This design was run with a modified .lib file in place of the original IHP SG13G2 PDK's. Gate delays, capacitances and power were changed (see the excerpt below), so these are not the results of the original IHP SG13G2. The PDK's .lef, .gds and wire RC files are unchanged.

==> src/rtl/ahb_arb_pkg.sv <==
// Shared encodings and helpers for the AHB round-robin arbiter.
// The macro AHB_ARB_BURST_HOLD_EN turns on the optional burst-hold logic.
package ahb_arb_pkg;

    typedef enum logic [1:0] {
        HTRANS_IDLE   = 2'd0,
        HTRANS_BUSY   = 2'd1,
        HTRANS_NONSEQ = 2'd2,
        HTRANS_SEQ    = 2'd3
    } htrans_e;

    typedef enum logic [2:0] {
        HBURST_SINGLE = 3'd0,
        HBURST_INCR   = 3'd1,
        HBURST_WRAP4  = 3'd2,
        HBURST_INCR4  = 3'd3,
        HBURST_WRAP8  = 3'd4,
        HBURST_INCR8  = 3'd5,
        HBURST_WRAP16 = 3'd6,
        HBURST_INCR16 = 3'd7
    } hburst_e;

    localparam int BEAT_CNT_W = 4;

    // Number of beats in a fixed-length burst; SINGLE and undefined-length INCR report 1.
    function automatic logic [4:0] burst_len(input logic [2:0] hburst);
        logic [4:0] len;
        case (hburst)
            3'd2, 3'd3: len = 5'd4;
            3'd4, 3'd5: len = 5'd8;
            3'd6, 3'd7: len = 5'd16;
            default:    len = 5'd1;
        endcase
        return len;
    endfunction

endpackage

==> src/rtl/ahb_rr_pick.sv <==
// Combinational rotate-priority picker: first requester after ptr_i (wrapping),
// with ptr_i itself scanned last.
module ahb_rr_pick #(
    parameter int N     = 3,
    parameter int IDX_W = 4
) (
    input  logic [N-1:0]     req_i,
    input  logic [IDX_W-1:0] ptr_i,
    output logic [N-1:0]     gnt_o,
    output logic [IDX_W-1:0] idx_o,
    output logic             valid_o
);

    localparam logic [N-1:0] ONE_HOT0 = {{(N-1){1'b0}}, 1'b1};

    int               cand;
    logic [IDX_W-1:0] cand_idx;
    logic             hit;

    // Scan offsets 1..N from the pointer and keep the first hit.
    always_comb begin
        valid_o  = 1'b0;
        idx_o    = '0;
        cand     = 0;
        cand_idx = '0;
        hit      = 1'b0;
        for (int off = 1; off <= N; off++) begin
            cand     = (int'(ptr_i) + off) % N;
            cand_idx = IDX_W'(cand);
            hit      = !valid_o && req_i[cand_idx];
            idx_o    = hit ? cand_idx : idx_o;
            valid_o  = valid_o | hit;
        end
        gnt_o = valid_o ? (ONE_HOT0 << idx_o) : '0;
    end

endmodule

==> src/rtl/ahb_rr_arbiter.sv <==
// AHB round-robin bus arbiter with HLOCK hold; optional burst hold when
// AHB_ARB_BURST_HOLD_EN is defined.
module ahb_rr_arbiter
    import ahb_arb_pkg::*;
#(
    parameter int NUM_MASTERS = 3,
    parameter int MASTER_BITS = 4,
    parameter int DEF_MASTER  = 0
) (
    input  logic                   HCLK,
    input  logic                   HRESETn,
    input  logic [NUM_MASTERS-1:0] HBUSREQ,
    input  logic [NUM_MASTERS-1:0] HLOCK,
    input  logic [1:0]             HTRANS,
    input  logic [2:0]             HBURST,
    input  logic                   HREADY,
    output logic [NUM_MASTERS-1:0] HGRANT,
    output logic [MASTER_BITS-1:0] HMASTER,
    output logic                   HMASTLOCK
);

    localparam logic [MASTER_BITS-1:0] DEF_IDX = MASTER_BITS'(DEF_MASTER);
    localparam logic [NUM_MASTERS-1:0] DEF_GNT =
        {{(NUM_MASTERS-1){1'b0}}, 1'b1} << DEF_MASTER;

    logic [NUM_MASTERS-1:0] grant_q, grant_d;
    // The rr pointer always names the current grant holder, so it doubles as the owner index.
    logic [MASTER_BITS-1:0] ptr_q, ptr_d;
    logic [MASTER_BITS-1:0] master_q, master_d;
    logic                   mlock_q, mlock_d;

    logic [NUM_MASTERS-1:0] pick_gnt_s;
    logic [MASTER_BITS-1:0] pick_idx_s;
    logic                   pick_valid_s;
    logic                   lock_hold_s;
    logic                   burst_hold_s;

    ahb_rr_pick #(
        .N     (NUM_MASTERS),
        .IDX_W (MASTER_BITS)
    ) u_pick (
        .req_i   (HBUSREQ),
        .ptr_i   (ptr_q),
        .gnt_o   (pick_gnt_s),
        .idx_o   (pick_idx_s),
        .valid_o (pick_valid_s)
    );

    assign lock_hold_s = HLOCK[ptr_q] & HBUSREQ[ptr_q];

`ifdef AHB_ARB_BURST_HOLD_EN
    logic [BEAT_CNT_W-1:0] beat_cnt_q, beat_cnt_d;
    logic [4:0]            blen_s;

    assign blen_s = burst_len(HBURST);

    // Freeze from the NONSEQ of a fixed burst until the last beat's address (counter==1);
    // an IDLE ends the burst early and releases the grant in that same cycle.
    assign burst_hold_s = ((HTRANS == HTRANS_NONSEQ) && (blen_s > 5'd1)) ||
                          (((HTRANS == HTRANS_SEQ) || (HTRANS == HTRANS_BUSY)) &&
                           (beat_cnt_q > 4'd1));

    // Beat counter next-state: load on burst start, count SEQ beats, clear on IDLE.
    always_comb begin
        beat_cnt_d = beat_cnt_q;
        if (HREADY) begin
            case (HTRANS)
                HTRANS_NONSEQ: beat_cnt_d = (blen_s > 5'd1) ? BEAT_CNT_W'(blen_s - 5'd1) : beat_cnt_q;
                HTRANS_SEQ:    beat_cnt_d = (beat_cnt_q != 4'd0) ? (beat_cnt_q - 4'd1) : 4'd0;
                HTRANS_IDLE:   beat_cnt_d = 4'd0;
                default:       beat_cnt_d = beat_cnt_q;
            endcase
        end else begin
            beat_cnt_d = beat_cnt_q;
        end
    end

    // Beat counter register.
    always_ff @(posedge HCLK or negedge HRESETn) begin
        if (!HRESETn) begin
            beat_cnt_q <= 4'd0;
        end else begin
            beat_cnt_q <= beat_cnt_d;
        end
    end
`else
    logic unused_s;
    assign unused_s     = ^{HTRANS, HBURST};
    assign burst_hold_s = 1'b0;
`endif

    // Arbitration next-state; everything holds while HREADY is low.
    always_comb begin
        grant_d  = grant_q;
        ptr_d    = ptr_q;
        master_d = master_q;
        mlock_d  = mlock_q;
        if (HREADY) begin
            master_d = ptr_q;
            mlock_d  = HLOCK[ptr_q];
            if (lock_hold_s || burst_hold_s) begin
                grant_d = grant_q;
                ptr_d   = ptr_q;
            end else if (pick_valid_s) begin
                grant_d = pick_gnt_s;
                ptr_d   = pick_idx_s;
            end else begin
                grant_d = DEF_GNT;
                ptr_d   = DEF_IDX;
            end
        end else begin
            grant_d = grant_q;
            ptr_d   = ptr_q;
        end
    end

    // Grant, pointer, master and lock registers.
    always_ff @(posedge HCLK or negedge HRESETn) begin
        if (!HRESETn) begin
            grant_q  <= DEF_GNT;
            ptr_q    <= DEF_IDX;
            master_q <= DEF_IDX;
            mlock_q  <= 1'b0;
        end else begin
            grant_q  <= grant_d;
            ptr_q    <= ptr_d;
            master_q <= master_d;
            mlock_q  <= mlock_d;
        end
    end

    assign HGRANT    = grant_q;
    assign HMASTER   = master_q;
    assign HMASTLOCK = mlock_q;

endmodule

==> config.mk <==
export PLATFORM = ihp-sg13g2
export DESIGN_NAME = ahb_rr_arbiter
export DESIGN_NICKNAME = d
export VERILOG_FILES = /design/src/rtl/ahb_arb_pkg.sv /design/src/rtl/ahb_rr_pick.sv /design/src/rtl/ahb_rr_arbiter.sv
export SDC_FILE = /design/constraint.sdc
export NUM_CORES = 1
export LEC_CHECK = 0
export BUFFER_PORTS_ARGS = -buffer_cell sg13g2_buf_4
export CORE_AREA = 24 24 87 90
export CTS_BUF_LIST = sg13g2_buf_16
export DETAILED_ROUTE_END_ITERATION = 8
export DIE_AREA = 0 0 111 114
export LIB_FILES = /design/modified/sg13g2_stdcell_typ_1p20V_25C.lib
export PLACE_DENSITY_LB_ADDON = 0.2
export SYNTH_ARGS = -nofsm -noshare
export SYNTH_HDL_FRONTEND = slang
export SYNTH_SLANG_ARGS = --single-unit
export TNS_END_PERCENT = 5
==> constraint.sdc <==
create_clock -name HCLK -period 1.7 [get_ports HCLK]
set_input_delay 0.34 -clock HCLK [delete_from_list [all_inputs] [get_ports HCLK]]
set_output_delay 0.34 -clock HCLK [all_outputs]
set_load 0.01 [all_outputs]
==> ihp-sg13g2_excerpts/config.mk <==
# Excerpt of ihp-sg13g2/config.mk
# A value set with ?= is a default, which the design's own settings replace.
export DONT_USE_CELLS += \
sg13g2_lgcp_1 \
sg13g2_sighold \
sg13g2_slgcp_1 \
sg13g2_dfrbp_2
export IO_PLACER_V ?= Metal2
export IO_PLACER_H ?= Metal3
export CORE_MARGIN ?= 17.5
export PLACE_DENSITY ?= 0.65
export MIN_ROUTING_LAYER    ?= Metal2
export MAX_ROUTING_LAYER    ?= Metal5
==> ihp-sg13g2_excerpts/tech.lef <==
# Excerpt of ihp-sg13g2/lef/sg13g2_tech.lef
LAYER Metal1
  TYPE ROUTING ;
  DIRECTION HORIZONTAL ;
  PITCH 0.42 ;
  WIDTH 0.16 ;
END Metal1
LAYER Metal2
  TYPE ROUTING ;
  DIRECTION VERTICAL ;
  PITCH 0.48 ;
  WIDTH 0.20 ;
END Metal2
LAYER Metal3
  TYPE ROUTING ;
  DIRECTION HORIZONTAL ;
  PITCH 0.42 ;
  WIDTH 0.20 ;
END Metal3
LAYER Metal4
  TYPE ROUTING ;
  DIRECTION VERTICAL ;
  PITCH 0.48 ;
  WIDTH 0.20 ;
END Metal4
LAYER Metal5
  TYPE ROUTING ;
  DIRECTION HORIZONTAL ;
  PITCH 0.42 ;
  WIDTH 0.20 ;
END Metal5
# Excerpt of ihp-sg13g2/lef/sg13g2_stdcell.lef
SITE CoreSite
  CLASS CORE ;
  SIZE 0.48 BY 3.78 ;
END CoreSite
==> ihp-sg13g2_excerpts/setRC.tcl <==
# Excerpt of ihp-sg13g2/setRC.tcl
# Resistance in kohm and capacitance in pF, per um of wire. Final timing uses extracted values instead.
set_layer_rc -layer Metal2 -resistance 2.53519E-03 -capacitance 1.69121E-04
set_layer_rc -layer Metal3 -resistance 1.54329E-03 -capacitance 1.82832E-04
set_layer_rc -layer Metal4 -resistance 6.31424E-04 -capacitance 1.66454E-04
set_layer_rc -layer Metal5 -resistance 6.84051E-04 -capacitance 8.57431E-05
set_wire_rc -signal -resistance 2.07259E-03 -capacitance 1.73072E-04
set_wire_rc -clock -resistance 2.48603E-03 -capacitance 1.44812E-04
==> ihp-sg13g2_excerpts/modified/cells.lib <==
/* Modified .lib (not the original IHP SG13G2 values) */
/* Excerpt of the modified library that the flow read. It holds, for a selection of cell families,
   the type with the most total area after synthesis of the first run. It also covers part of the
   worst setup path after layout of the first run. Some of that path's arcs have their delay table,
   with only the index points near the path's slews and loads. Of an arc's conditions, only those
   that set its delay on the path are kept. The other tables are samples, cut to their first index
   points. Everything else is left out. */
/* /design/modified/sg13g2_stdcell_typ_1p20V_25C.lib (modified) */
library (sg13g2_stdcell_typ_1p20V_25C) {
  delay_model : table_lookup;
  capacitive_load_unit (1,pf);
  leakage_power_unit : "1pW";
  time_unit : "1ns";
  voltage_unit : "1V";
  nom_voltage : 1.2;
  power_lut_template (POWER_7x7ds1) {
    variable_1 : input_transition_time;
    variable_2 : total_output_net_capacitance;
  }
  lu_table_template (TIMING_DELAY_7x7ds1) {
    variable_1 : input_net_transition;
    variable_2 : total_output_net_capacitance;
  }
  power_lut_template (passive_POWER_7x1ds1) {
    variable_1 : input_transition_time;
  }
  cell (sg13g2_a21oi_2) {
    area : 14.5152;
    pin (Y) {
      direction : "output";
      function : "!((A1*A2)+B1)";
      timing () {
        related_pin : "B1";
        timing_sense : negative_unate;
        timing_type : combinational;
        when : "(A1 * !A2)";
        cell_fall (TIMING_DELAY_7x7ds1) {
          index_1 ("0.174, 0.3294");
          index_2 ("0.001, 0.0468, 0.078");
          values ( \
            "0.0687156, 0.213047, 0.274105", \
            "0.085949, 0.284036, 0.362337" \
          );
        }
      }
    }
    pin (A1) {
      direction : "input";
      capacitance : 0.004011;
    }
    pin (A2) {
      direction : "input";
      capacitance : 0.00419539;
    }
    pin (B1) {
      direction : "input";
      capacitance : 0.00389168;
    }
  }
  cell (sg13g2_a221oi_1) {
    area : 14.5152;
    cell_leakage_power : 235.205;
    pin (Y) {
      direction : "output";
      function : "!((A1*A2)+(B1*B2)+C1)";
      timing () {
        related_pin : "A2";
        timing_sense : negative_unate;
        timing_type : combinational;
        when : "(A1 * B1 * !B2 * !C1)";
        cell_rise (TIMING_DELAY_7x7ds1) {
          index_1 ("0.0186, 0.0966");
          index_2 ("0.001, 0.0234, 0.039");
          values ( \
            "0.163697, 0.439225, 0.628602", \
            "0.205465, 0.482728, 0.672391" \
          );
        }
      }
      internal_power () {
        related_pin : "C1";
        rise_power (POWER_7x7ds1) {
          index_1 ("0.0186, 0.0966");
          index_2 ("0.001, 0.0234");
          values ( \
            "0.00208674, 0.0022617", \
            "0.00200651, 0.00212788" \
          );
        }
      }
    }
    pin (A1) {
      direction : "input";
      capacitance : 0.00204692;
    }
    pin (A2) {
      direction : "input";
      capacitance : 0.0020717;
    }
    pin (B1) {
      direction : "input";
      capacitance : 0.00201793;
    }
    pin (B2) {
      direction : "input";
      capacitance : 0.00208421;
    }
    pin (C1) {
      direction : "input";
      capacitance : 0.00197057;
    }
  }
  cell (sg13g2_and2_1) {
    area : 9.072;
    cell_leakage_power : 181.645;
    pin (X) {
      direction : "output";
      function : "(A*B)";
      timing () {
        related_pin : "A";
        timing_sense : positive_unate;
        timing_type : combinational;
        cell_rise (TIMING_DELAY_7x7ds1) {
          index_1 ("0.0186, 0.0966, 0.174");
          index_2 ("0.001, 0.0234");
          values ( \
            "0.0841978, 0.171554", \
            "0.125079, 0.213671", \
            "0.151906, 0.241548" \
          );
        }
      }
    }
    pin (A) {
      direction : "input";
      capacitance : 0.0022883;
    }
    pin (B) {
      direction : "input";
      capacitance : 0.00228251;
    }
  }
  cell (sg13g2_buf_1) {
    area : 7.2576;
    cell_leakage_power : 120.246;
    pin (X) {
      direction : "output";
      function : "A";
      timing () {
        related_pin : "A";
        timing_sense : positive_unate;
        timing_type : combinational;
        cell_rise (TIMING_DELAY_7x7ds1) {
          index_1 ("0.0186, 0.0966");
          index_2 ("0.001, 0.0234");
          values ( \
            "0.0730603, 0.169513", \
            "0.121972, 0.219365" \
          );
        }
      }
    }
    pin (A) {
      direction : "input";
      capacitance : 0.00203705;
    }
  }
  cell (sg13g2_dfrbpq_1) {
    area : 48.9888;
    cell_leakage_power : 357.361;
    pin (Q) {
      direction : "output";
      function : "IQ";
      timing () {
        related_pin : "CLK";
        timing_sense : non_unate;
        timing_type : rising_edge;
        cell_rise (TIMING_DELAY_7x7ds1) {
          index_1 ("0.0186, 0.0966");
          index_2 ("0.001, 0.0234, 0.039");
          values ( \
            "0.203206, 0.288023, 0.344334", \
            "0.252048, 0.337613, 0.394074" \
          );
        }
      }
    }
    pin (CLK) {
      direction : "input";
      capacitance : 0.0025758;
      internal_power () {
        rise_power (passive_POWER_7x1ds1) {
          index_1 ("0.0186, 0.0966");
          values ( \
            "0.00695948, 0.00671611" \
          );
        }
      }
    }
    pin (D) {
      direction : "input";
      capacitance : 0.00132025;
    }
    pin (RESET_B) {
      direction : "input";
      capacitance : 0.00473059;
    }
    ff (IQ,IQN) {
      clear : "RESET_B'";
      clocked_on : "CLK";
      next_state : "D";
    }
  }
  cell (sg13g2_inv_1) {
    area : 5.4432;
    cell_leakage_power : 81.2741;
    pin (Y) {
      direction : "output";
      function : "!(A)";
      timing () {
        related_pin : "A";
        timing_sense : negative_unate;
        timing_type : combinational;
        cell_rise (TIMING_DELAY_7x7ds1) {
          index_1 ("0.0186, 0.0966");
          index_2 ("0.001, 0.0234, 0.039");
          values ( \
            "0.0285849, 0.118007, 0.17811", \
            "0.0553684, 0.177057, 0.239555" \
          );
        }
      }
    }
    pin (A) {
      direction : "input";
      capacitance : 0.00212191;
    }
  }
  cell (sg13g2_mux2_1) {
    area : 18.144;
    cell_leakage_power : 229.095;
    pin (X) {
      direction : "output";
      function : "(!S*A0)+(S*A1)";
      timing () {
        related_pin : "S";
        timing_sense : negative_unate;
        timing_type : combinational;
        when : "(A0 * !A1)";
        cell_rise (TIMING_DELAY_7x7ds1) {
          index_1 ("0.0966, 0.174");
          index_2 ("0.001, 0.0234, 0.039");
          values ( \
            "0.279862, 0.410233, 0.492383", \
            "0.318797, 0.449119, 0.531121" \
          );
        }
        cell_fall (TIMING_DELAY_7x7ds1) {
          index_1 ("0.0966, 0.174");
          index_2 ("0.001, 0.0234");
          values ( \
            "0.323345, 0.447434", \
            "0.36334, 0.487208" \
          );
        }
      }
      internal_power () {
        related_pin : "S";
        rise_power (POWER_7x7ds1) {
          index_1 ("0.0186, 0.0966");
          index_2 ("0.001, 0.0234, 0.039");
          values ( \
            "0.00599067, 0.00624186, 0.00626001", \
            "0.00593038, 0.00616884, 0.00620739" \
          );
        }
      }
    }
    pin (A0) {
      direction : "input";
      capacitance : 0.00183516;
    }
    pin (A1) {
      direction : "input";
      capacitance : 0.00190384;
    }
    pin (S) {
      direction : "input";
      capacitance : 0.0033332;
    }
  }
  cell (sg13g2_nor2b_1) {
    area : 9.072;
    cell_leakage_power : 92.4832;
    pin (Y) {
      direction : "output";
      function : "!(A+!B_N)";
      timing () {
        related_pin : "A";
        timing_sense : negative_unate;
        timing_type : combinational;
        cell_rise (TIMING_DELAY_7x7ds1) {
          index_1 ("0.0186, 0.0966");
          index_2 ("0.001, 0.0234");
          values ( \
            "0.0409735, 0.194982", \
            "0.0675748, 0.235898" \
          );
        }
      }
    }
    pin (A) {
      direction : "input";
      capacitance : 0.0020172;
    }
    pin (B_N) {
      direction : "input";
      capacitance : 0.00156349;
    }
  }
  cell (sg13g2_or2_1) {
    area : 9.072;
    cell_leakage_power : 106.852;
    pin (X) {
      direction : "output";
      function : "(A+B)";
      timing () {
        related_pin : "A";
        timing_sense : positive_unate;
        timing_type : combinational;
        cell_rise (TIMING_DELAY_7x7ds1) {
          index_1 ("0.0186, 0.0966");
          index_2 ("0.001, 0.0234, 0.039");
          values ( \
            "0.103151, 0.223884, 0.303366", \
            "0.171161, 0.292851, 0.372431" \
          );
        }
      }
    }
    pin (A) {
      direction : "input";
      capacitance : 0.00199969;
    }
    pin (B) {
      direction : "input";
      capacitance : 0.00186067;
    }
  }
  cell (sg13g2_tielo) {
    area : 7.2576;
    cell_leakage_power : 67.6822;
    pin (L_LO) {
      direction : "output";
      function : "0";
    }
  }
}
The following results are with the modified .lib, not the original.
### Cells and area after synthesis of the first run, for the excerpt's cell types

Cells by type
* dfrbpq_1: count 6, area of all instances 293.9 um^2
* mux2_1: count 5, area of all instances 90.7 um^2
* a221oi_1: count 3, area of all instances 43.5 um^2
* inv_1: count 6, area of all instances 32.7 um^2
* or2_1: count 2, area of all instances 18.1 um^2
* a21oi_2: count 1, area of all instances 14.5 um^2
* buf_1: count 2, area of all instances 14.5 um^2
* and2_1: count 1, area of all instances 9.1 um^2
* nor2b_1: count 1, area of all instances 9.1 um^2
* tielo: count 1, area of all instances 7.3 um^2
* other types (4): count 5, area of all instances 72.5 um^2
* all cells: count 33, area of all instances 606.0 um^2

### Cell delays on the worst setup path of the routed design of the first run

With extracted wires. A load is pins plus wire; the timer also models wire resistance, so a delay can differ from the table's value at that load.

* path type: register to register
* clock arrival at the launching flip-flop: 0.1760 ns

Arcs
* dfrbpq_1: pins CLK -> Q, edges rise -> rise, input wire delay 0.0000 ns, input transition 0.0268 ns, fanout 7, load capacitance 0.0267 pF, cell delay 0.3050 ns
* mux2_1: pins S -> X, edges rise -> fall, input wire delay 0.0004 ns, input transition 0.1484 ns, fanout 1, load capacitance 0.0029 pF, cell delay 0.3606 ns
* a221oi_1: pins A2 -> Y, edges fall -> rise, input wire delay 0.0000 ns, input transition 0.0651 ns, fanout 2, load capacitance 0.0072 pF, cell delay 0.2647 ns
* a21oi_2: pins B1 -> Y, edges rise -> fall, input wire delay 0.0000 ns, input transition 0.2188 ns, fanout 3, load capacitance 0.0122 pF, cell delay 0.1128 ns
* mux2_1: pins S -> X, edges fall -> rise, input wire delay 0.0000 ns, input transition 0.0984 ns, fanout 1, load capacitance 0.0016 pF, cell delay 0.2840 ns

* arrival: 1.5036 ns
* data required time: 1.7134 ns
* slack: 0.2097 ns

The following results are with the modified .lib, not the original.
==> results of run 1 <==
[cells by family after synthesis]
kind of cell    synth area share
other cells               0.0120
simple gates              0.0599
buf+inv                   0.0778
mux                        0.216
compound gates             0.150
flops                      0.485
[power groups by stage]
stage	logic (mW)	clock network, mW	registers (mW)
2_1_floorplan	0.0745	0	0.209
3_3_place_gp	0.163	0	0.207
3_5_place_dp	0.160	0	0.207
4_1_cts	0.161	0.182	0.206
5_1_grt	0.178	0.193	0.213
6_report	0.157	0.180	0.203
[layer usage]
layer / routed length, um / part of all wire / track usage
Metal5: 0 / 0 / 0
Metal4: 0 / 0 / 0
Metal3: 743 / 0.57 / 0.0293
Metal2: 554 / 0.43 / 0.0347
[worst max-delay path: cells and delay by family (launching register included)]
kind	cells	cell delay [ns]
AOI/OAI and AO/OA	2	0.37
muxes	2	0.64
DFF	1	0.31
[final cells by class]
cell class	instances	share of cell area
inverters	6	0.0345
multi-input cells	18	0.273
repair buffers	15	0.223
clock buffers	3	0.144
tie cells	2	0.0154
flip-flops and latches	6	0.311
[sequential cells by signal, summed over array words and instances (netlist names)]
| name | cells |
|---|---|
| HGRANT | 2 |
| HMASTER | 2 |
| HMASTLOCK | 1 |
| ptr_q | 1 |
[per-stage QoR]
stage / power [mW] / area, um2 / utilization
6_report: 0.540 / 945 / 0.249
5_1_grt: 0.584 / 945 / 0.249
2_1_floorplan: 0.284 / 613 / -
3_5_place_dp: 0.367 / 809 / 0.213
3_3_place_gp: 0.370 / 809 / 0.213
4_1_cts: 0.549 / 945 / 0.249
[final timing paths]
check / from / endpoint / slack (ns)
max: ptr_q[1]$_DFFE_PN0P_ / ptr_q[1]$_DFFE_PN0P_ / 0.21
min: HMASTLOCK$_DFFE_PN0P_ / HMASTLOCK$_DFFE_PN0P_ / 0.40
max reg2reg: ptr_q[1]$_DFFE_PN0P_ / ptr_q[1]$_DFFE_PN0P_ / 0.21
min reg2reg: HMASTLOCK$_DFFE_PN0P_ / HMASTLOCK$_DFFE_PN0P_ / 0.40
max in group asynchronous: HRESETn / HGRANT[0]$_DFFE_PN1P_ / 1.22
min in group asynchronous: HRESETn / HMASTER[1]$_DFFE_PN0P_ / 0.45
[placed cells by master (no fill, tap or decap), drive strengths merged]
cell    Yosys  routed
inv         6       6
a22oi       1       1
a221oi      3       3
dfrbpq      6       6
buf         2      18
mux2        7       7
a21o        1       1
or2         2       2
nor2b       1       1
and2        1       1
tielo       1       2
a21oi       2       2
==> out/results.txt, run 1 <==
main area contributors after synthesis: sg13g2_dfrbpq_1 49%, sg13g2_mux2_1 15%, sg13g2_a221oi_1 7.2%, sg13g2_mux2_2 6.6%, sg13g2_inv_1 5.4%
clock-pin slew of the registers on the worst-case setup and hold paths: 0.03 ns
Placed Cells incl. Taps: 47
Die Width: 111 um
Num CTS Buffers: 3
global-route usage over all layers: 0.0159
Clock Skew: 0.000885 ns
TritonCTS clock tree: done
hold buffer count at cts: 0
largest area contributor in the synthesized netlist: sg13g2_dfrbpq_1
highest cell delay on the worst timing path: 0.36 ns
DR vias: 268
Combinational Power Share: 0.290
Worst path slowest cell: sg13g2_mux2_1
peak supply drop: 0.00170 V
Slew Limit Fails: 0
sequential share of power: 0.376
Net Sw Power: 154 uW
total inserted antenna cells: 0
number of instances in the synthesized netlist: 33
core region area: 3800 um2
Final Routed Wirelength: 1300 um
number of max-fanout violations in the final report: 0
synthesis-to-finish area growth: 56.0%
drt first pass iters: 2
most used standard cells in the synthesized netlist: 6 x sg13g2_dfrbpq_1, 6 x sg13g2_inv_1, 5 x sg13g2_mux2_1
unrepaired setup endpoints after global routing: no
class of the worst hold path: flip-flop to flip-flop
number of stages on the worst hold path: 2
Hold Worst Slack: 0.400 ns
aggregate global routing overflow: 0
setup slack of the critical path after layout: 0.210 ns
area taken by flip-flops and latches: 294 um2
Slew headroom: 0.911
post-synthesis cell area: 606 um2
Synth warnings: 1
worst setup path class: flip-flop to flip-flop
Max Cap Violations: 0
Worst-Skew Late Latency: 0.18 ns
final-report hold violation count: 0
number of gates resized after cts: 0
sort of element at the end of the critical path: flip-flop
average vias per placed instance: 5.36
weighted congestion at the end of routability-driven global placement: 0.523
pin count of the biggest net entering global routing: 8
I/O pin count: 22
die height: 114 um
DRC violations left: 0
multi-input gate area in the final layout: 258 um2
cell repeated most along the worst path: sg13g2_mux2_1
starting DRC count in detailed routing: 28
library cells used by synthesis: 14
number of setup violations in the final report: 0
wire length of the first global-routing pass: 2070 um
switching share of power: 0.285
startpoint type of the worst setup path: flip-flop
average routed wire per standard cell: 26.0 um
power density over the cells: 571 nW/um2
number of levels in the clock H-tree: 1
share of cells above drive strength 1: 0.400
post-synthesis sequential element count: 6
Final HPWL DP: 1130 um
Critical Path RT: 1.71 ns
Final ANT Viol Nets: 0
clock root cell: sg13g2_buf_16
clock period minus worst slack: 1.49 ns
Synth top area share: 0.485
arrival time worst endpoint: 1.50 ns
most instantiated flip-flop cell in the synthesis netlist: sg13g2_dfrbpq_1
count of input and output buffers: 14
Longest Clk Path Bufs: 2
worst-case reg-to-reg path depth: 4
setup bufs post-CTS: 0
result of the run: complete, no violations
final cell count without fillers: 50
FP Rows: 16
slew at the pin closest to its max-slew limit: 0.222 ns
effective utilization at floorplan: 0.159
CTS sink count: 6
fraction of power consumed by the clock network: 0.334
tap cell instance count: 0
net count reported at finish: 66
Max FO, Critical Path: 7
share of the clock period used by the worst path after layout: 0.877
leakage dissipation: 216 nW
antenna violations before repair: 0
portion of the post-synthesis area used by sequential elements: 0.485
number of global-route vias before repair: 301
Fill cells: 263
worst setup slack after placement: 0.197 ns
critical path cell sequence: mux2_1 -> a221oi_1 -> a21oi_2 -> mux2_1
accumulated negative setup slack: 0 ns
Max Fclk: 671 MHz
cell internal pwr: 386 uW
mean cell area of the mapped netlist: 18.4 um2
Total Die Area: 12700 um2
Note: power is estimated with default switching activity, not from simulation.
==> run 2, diff against run 1 <==
Settings changed: ABC_AREA set to 1.
The following results are with the modified .lib, not the original.
==> run 2 against run 1 <==
Setup slack improved by 0.25 ns; critical path depth rose by 5; hold slack got worse by 0.013 ns; register-to-register slack improved by 0.25 ns; count of clock-buffer cells in the layout did not move; first-iteration DRC count fell by 68%; fmax rose by 20%; wire length rose by 35%; cell count rose by 62%; global-route usage rose by 0.52 points; power rose by 15%.
==> out/results.txt, run 2 <==
Slew Limit Fails: 0 (unchanged)
Slew headroom: 0.909 (-0.00221)
average vias per placed instance: 4.96 (-7.4%)
cell with the most instances after synthesis: sg13g2_nand2_1
number of global-route vias before repair: 458 (+52%)
Final Routed Wirelength: 1750 um (+35%)
portion of the post-synthesis area used by sequential elements: 0.360 (-0.125)
R2R Path Start: ptr_q[1]$_DFFE_PN0P_
unrepaired setup endpoints after global routing: no
drt first pass iters: 2 (unchanged)
Critical Path Source: ptr_q[1]$_DFFE_PN0P_
Synth warnings: 1 (unchanged)
post-route cell area: 1150 um2 (+21%)
FP Rows: 16 (unchanged)
net count reported at finish: 97 (+47%)
clock-pin slew of the registers on the worst-case setup and hold paths: 0.03 ns (about the same)
Total Die Area: 12700 um2 (unchanged)
tap cell instance count: 0 (unchanged)
count of input and output buffers: 14 (unchanged)
Num CTS Buffers: 3 (unchanged)
share of cells above drive strength 1: 0.395 (-0.00494)
main area contributors after synthesis: sg13g2_dfrbpq_1 36%, sg13g2_nand2_1 17%, sg13g2_nor2_2 8.0%, sg13g2_nand3_1 6.7%, sg13g2_nand3b_1 4.7%
post-layout utilization of the core: 0.302 (+0.0534)
leakage dissipation: 197 nW (-8.8%)
most frequent cells in the layout: 19 x sg13g2_nand2_1, 14 x sg13g2_buf_4, 6 x sg13g2_dfrbpq_1, 6 x sg13g2_nor2_2, 6 x sg13g2_nand3_1
arrival time worst endpoint: 1.26 ns (-0.24 ns)
library cells used by synthesis: 17 (+3)
worst setup path class: flip-flop to flip-flop
number of levels in the clock H-tree: 1 (unchanged)
synthesis-to-finish area growth: 40.7%
number of gates resized after cts: 0 (unchanged)
Worst path slowest cell: sg13g2_dfrbpq_1
Final HPWL DP: 1500 um (+33%)
post-detailed-placement cell area: 1010 um2 (+25%)
Critical Path RT: 1.71 ns (about the same)
die height: 114 um (unchanged)
average routed wire per standard cell: 21.6 um (-17%)
mean cell area of the mapped netlist: 12.6 um2 (-32%)
DRC violations left: 0 (unchanged)
number of max-fanout violations in the final report: 0 (unchanged)
Die Width: 111 um (unchanged)
Worst-Skew Late Latency: 0.18 ns (about the same)
effective utilization at floorplan: 0.215 (+0.0553)
total inserted antenna cells: 0 (unchanged)
sort of element at the end of the critical path: flip-flop
weighted congestion at the end of routability-driven global placement: 0.490 (-6.2%)
result of the run: complete, no violations
most common library cell in the layout ignoring fill and taps: sg13g2_nand2_1
power density over the cells: 541 nW/um2 (-5.4%)
most instantiated flip-flop cell in the synthesis netlist: sg13g2_dfrbpq_1
Longest Clk Path Bufs: 2 (unchanged)
clock period minus worst slack: 1.24 ns (-0.249 ns)
core region area: 3800 um2 (unchanged)
Max FO, Critical Path: 8 (+1)
Max Fclk: 805 MHz (+20%)
I/O pin count: 22 (unchanged)
critical path cell sequence: inv_4 -> nor2_2 -> nand2_1 -> nand2_1 -> nor2_1 -> nand3_1 -> nand3b_1 -> nand2_1 -> nand3_1
Detail Route Metal4 WL: 0 um (unchanged)
most used standard cells in the synthesized netlist: 19 x sg13g2_nand2_1, 6 x sg13g2_dfrbpq_1, 6 x sg13g2_nand3_1, 6 x sg13g2_nor2_2, 5 x sg13g2_inv_1
startpoint type of the worst setup path: flip-flop
Worst Min Path Start: HMASTER[0]$_DFFE_PN0P_
cell repeated most along the worst path: sg13g2_nand2_1
highest cell delay on the worst timing path: 0.36 ns (about the same)
final-report hold violation count: 0 (unchanged)
number of setup violations in the final report: 0 (unchanged)
Synth top area share: 0.360 (-0.125)
global-route usage over all layers: 0.0210 (+0.00518)
Clock Skew: 0.000203 ns (-0.000682 ns)
CTS sink count: 6 (unchanged)
post-synthesis sequential element count: 6 (unchanged)
TritonCTS clock tree: done
share of the clock period used by the worst path after layout: 0.730 (-0.146)
Final ANT Viol Nets: 0 (unchanged)
accumulated negative setup slack: 0 ns (unchanged)
class of the worst hold path: flip-flop to flip-flop
aggregate global routing overflow: 0 (unchanged)
Metal3 Wirelength: 747 um (+0.54%)
clock root cell: sg13g2_buf_16
slew at the pin closest to its max-slew limit: 0.228 ns (+0.00554 ns)
peak supply drop: 0.00195 V (+15%)
Max Cap Violations: 0 (unchanged)
starting DRC count in detailed routing: 9 (-68%)
hold buffer count at cts: 0 (unchanged)
number of instances in the synthesized netlist: 65 (+97%)
post-route total power: 621 uW (+15%)
post-route Metal2 wirelength: 1000 um (+81%)
largest area contributor in the synthesized netlist: sg13g2_dfrbpq_1
antenna violations before repair: 0 (unchanged)
wire length of the first global-routing pass: 2890 um (+40%)
DR vias: 402 (+50%)
pin count of the biggest net entering global routing: 9 (+1)
post-synthesis cell area: 816 um2 (+35%)
setup bufs post-CTS: 0 (unchanged)
-- run 2: cell types whose count changed in the layout (fill, tap and decap cells not counted), moves of 2 or more --
cell,change
sg13g2_nand3_1,+6
sg13g2_mux2_1,-4
sg13g2_inv_2,+2
sg13g2_nor3_2,+2
sg13g2_a221oi_1,-3
sg13g2_nor2_2,+6
sg13g2_nand3b_1,+3
sg13g2_inv_4,+2
sg13g2_mux2_2,-2
sg13g2_or2_1,-2
sg13g2_nor2_1,+4
sg13g2_nand2_1,+19
sg13g2_nand2_2,+2
-- run 2: kinds of logic after synthesis --
family / count (synthesis) / synth area share
AOI/OAI and AO/OA: 3 / 0.0333
buffers and inverters: 11 / 0.0956
DFF: 6 / 0.360
muxes: 1 / 0.0222
other: 1 / 0.00889
and+or+nand+nor: 43 / 0.480
-- run 2: metal layers --
layer	part of all wire	vias up	track usage
Metal1	-	237	-
Metal2	0.57	165	0.0551
Metal3	0.43	0	0.0321
Metal4	0	0	0
Metal5	0	-	0
-- run 2: cell type report --
cell class / instances / area [um2]
Timing Repair Buffer: 14 / 203
Multi-Input combinational cell: 47 / 437
Fill cell: 270 / 2650
Inverter: 9 / 63.5
Sequential cell: 6 / 294
Clock buffer: 3 / 136
Tie cell: 2 / 14.5
-- run 2: power breakdown --
part	switching, mW	internal, mW	total, mW
Clock	0.0513	0.128	0.179
Combinational	0.143	0.0942	0.237
Sequential	0.0359	0.169	0.205
Total	0.230	0.391	0.621
-- run 2: through the flow --
| step | worst slack [ns] | instances | hold slack (ns) |
|---|---|---|---|
| global placement | 0.467 | 78 | 0.373 |
| CTS | 0.456 | 81 | 0.387 |
| floorplan | 0.631 | 66 | 0.370 |
| finish | 0.458 | 81 | 0.387 |
| detailed placement | 0.468 | 78 | 0.368 |
| global route | 0.232 | 81 | 0.424 |
-- run 2: critical path: cells and delay by family, from the launching register on --
family                 cells  cell delay, ns
AND/OR/NAND/NOR            8            0.64
flip-flops                 1            0.36
buffers and inverters      1            0.09
-- run 2: path summary, 6_finish.rpt --
check,end,slack (ns),cells past startpoint
max,HGRANT[0]$_DFFE_PN1P_,0.46,9
max in group asynchronous,HGRANT[0]$_DFFE_PN1P_,1.22,1
min in group asynchronous,HMASTLOCK$_DFFE_PN0P_,0.45,1
max reg2reg,HGRANT[0]$_DFFE_PN1P_,0.46,9
min,HMASTER[0]$_DFFE_PN0P_,0.39,2
min reg2reg,HMASTER[0]$_DFFE_PN0P_,0.39,2
==> run 3, diff against run 2 <==
Clock period 1.7 ns to 1.26 ns, I/O delays scaled along.
The following results are with the modified .lib, not the original.
==> run 3 against run 2 <==
Largest power group unchanged; register-to-register slack worse by 0.31 ns; wire length down 2.7%; cell count up 1.2%; power up 35%; die area unchanged; clock power up 35%; final area up 0.95%; combinational power up 33%; fmax up 12%; clock skew about the same; core utilization up 0.29 points.
==> out/results.txt, run 3 (synthesized netlist as in run 2, its figures left out) <==
result of the run: complete, no violations
worst-case reg-to-reg path depth: 9 (unchanged)
Final ANT Viol Nets: 0 (unchanged)
count of input and output buffers: 14 (unchanged)
weighted congestion at the end of routability-driven global placement: 0.490 (unchanged)
RR Endpoint: HGRANT[0]$_DFFE_PN1P_
Critical Path Source: ptr_q[1]$_DFFE_PN0P_
leakage dissipation: 199 nW (+0.81%)
unrepaired setup endpoints after global routing: no
TritonCTS clock tree: done
number of levels in the clock H-tree: 1 (unchanged)
Total Die Area: 12700 um2 (unchanged)
class of the worst hold path: input pin to flip-flop
most frequent cells in the layout: 19 x sg13g2_nand2_1, 14 x sg13g2_buf_4, 6 x sg13g2_nor2_2, 6 x sg13g2_nand3_1, 5 x sg13g2_inv_1
clock root cell: sg13g2_buf_16
post-route Metal2 wirelength: 962 um (-3.8%)
R2R Path Start: ptr_q[1]$_DFFE_PN0P_
post-route cell area: 1160 um2 (+0.95%)
multi-input gate area in the final layout: 437 um2 (unchanged)
starting DRC count in detailed routing: 34 (+25)
Fill cells: 260 (-3.7%)
Slew headroom: 0.949 (+0.0396)
total inserted antenna cells: 0 (unchanged)
Clock Skew: 0.0000233 ns (-0.000180 ns)
Hold Worst Slack: 0.326 ns (-0.0609 ns)
startpoint type of the worst setup path: flip-flop
antenna violations before repair: 0 (unchanged)
post-layout utilization of the core: 0.305 (+0.00286)
average vias per placed instance: 4.93 (-0.73%)
Detail Route Metal4 WL: 0 um (unchanged)
endpoint of the most critical setup path: HGRANT[0]$_DFFE_PN1P_
Metal3 Wirelength: 739 um (-1.1%)
I/O pin count: 22 (unchanged)
sort of element at the end of the critical path: flip-flop
Max FO, Critical Path: 8 (unchanged)
arrival time worst endpoint: 1.13 ns (-0.13 ns)
Final HPWL DP: 1490 um (-0.33%)
number of setup violations in the final report: 0 (unchanged)
net count reported at finish: 98 (+1.0%)
final-report hold violation count: 0 (unchanged)
slew at the pin closest to its max-slew limit: 0.129 ns (-0.0993 ns)
aggregate global routing overflow: 0 (unchanged)
Max Fclk: 899 MHz (+12%)
Num CTS Buffers: 3 (unchanged)
effective utilization at floorplan: 0.215 (unchanged)
worst setup path class: flip-flop to flip-flop
DRC violations left: 0 (unchanged)
peak supply drop: 0.00376 V (+93%)
number of max-fanout violations in the final report: 0 (unchanged)
Slew Limit Fails: 0 (unchanged)
global-route usage over all layers: 0.0202 (-0.000822)
average routed wire per standard cell: 20.7 um (-3.9%)
clock period minus worst slack: 1.11 ns (-0.130 ns)
CTS sink count: 6 (unchanged)
Die Width: 111 um (unchanged)
wire length of the first global-routing pass: 2770 um (-4.2%)
Placed Cells incl. Taps: 79 (+1.3%)
pin count of the biggest net entering global routing: 9 (unchanged)
accumulated negative setup slack: 0 ns (unchanged)
DR vias: 404 (+0.50%)
tap cell instance count: 0 (unchanged)
power density over the cells: 722 nW/um2 (+34%)
most common library cell in the layout ignoring fill and taps: sg13g2_nand2_1
Max Cap Violations: 0 (unchanged)
Final Routed Wirelength: 1700 um (-2.7%)
final cell count without fillers: 82 (+1.2%)
drt first pass iters: 2 (unchanged)
Critical Path RT: 1.28 ns (-0.43 ns)
core region area: 3800 um2 (unchanged)
area taken by flip-flops and latches: 298 um2 (+1.2%)
Longest Clk Path Bufs: 2 (unchanged)
FP Rows: 16 (unchanged)
number of global-route vias before repair: 443 (-3.3%)
die height: 114 um (unchanged)
share of cells above drive strength 1: 0.415 (+0.0196)
share of the clock period used by the worst path after layout: 0.882 (+0.152)
post-detailed-placement cell area: 1020 um2 (+0.72%)
synthesis-to-finish area growth: 42.0%
FF-to-FF setup slack: 0.15 ns (-0.31 ns)
clock-pin slew of the registers on the worst-case setup and hold paths: 0.03 ns (about the same)
Worst-Skew Late Latency: 0.18 ns (about the same)
## run 3: what timing repair did
action                                  CTS  global route
endpoints found under the setup margin    0             3
setup buffers                             0             0
gates resized for setup                   0             2
hold buffers                              0             0
## run 3: area by class of cell
cell class / instances / area share
sequential: 6 / 0.257
clock buffer: 3 / 0.117
multi-input combinational: 47 / 0.377
tie: 2 / 0.0125
inverter: 9 / 0.0548
timing repair buffer: 15 / 0.182
## run 3: worst max-delay path, stage by stage (launching register included)
cell and delay, ns:
sg13g2_dfrbpq_2 0.31, sg13g2_inv_4 0.07, sg13g2_nor2_2 0.09, sg13g2_nand2_1 0.09
sg13g2_nand2_1 0.05, sg13g2_nor2_1 0.05, sg13g2_nand3_1 0.05, sg13g2_nand3b_1 0.10
sg13g2_nand2_1 0.06, sg13g2_nand3_1 0.07
## run 3: metal layers
layer   track usage  part of all wire
Metal3       0.0310              0.43
Metal2       0.0528              0.57
Metal5            0                 0
Metal4            0                 0
## run 3: power by group
part | total [mW] | internal (mW) | switching, mW
logic | 0.316 | 0.128 | 0.188
registers | 0.280 | 0.231 | 0.0493
clock network | 0.241 | 0.172 | 0.0685
## run 3: how the worst min path moves through the flow
stage,from,to,cells after the start
after floorplan,HREADY,HMASTER[0]$_DFFE_PN0P_,1
after global routing,HREADY,HMASTER[0]$_DFFE_PN0P_,2
after global placement,HMASTER[0]$_DFFE_PN0P_,HMASTER[0]$_DFFE_PN0P_,2
after CTS,HREADY,HMASTER[1]$_DFFE_PN0P_,2
after detailed placement,HMASTER[1]$_DFFE_PN0P_,HMASTER[1]$_DFFE_PN0P_,2
final,HREADY,HMASTER[1]$_DFFE_PN0P_,2
## run 3: metrics by stage
step	setup slack [ns]	total power, mW
floorplan	0.191	0.473
global placement	0.0558	0.606
detailed placement	0.0490	0.604
CTS	0.0400	0.852
global route	0.000890	0.918
finish	0.148	0.837
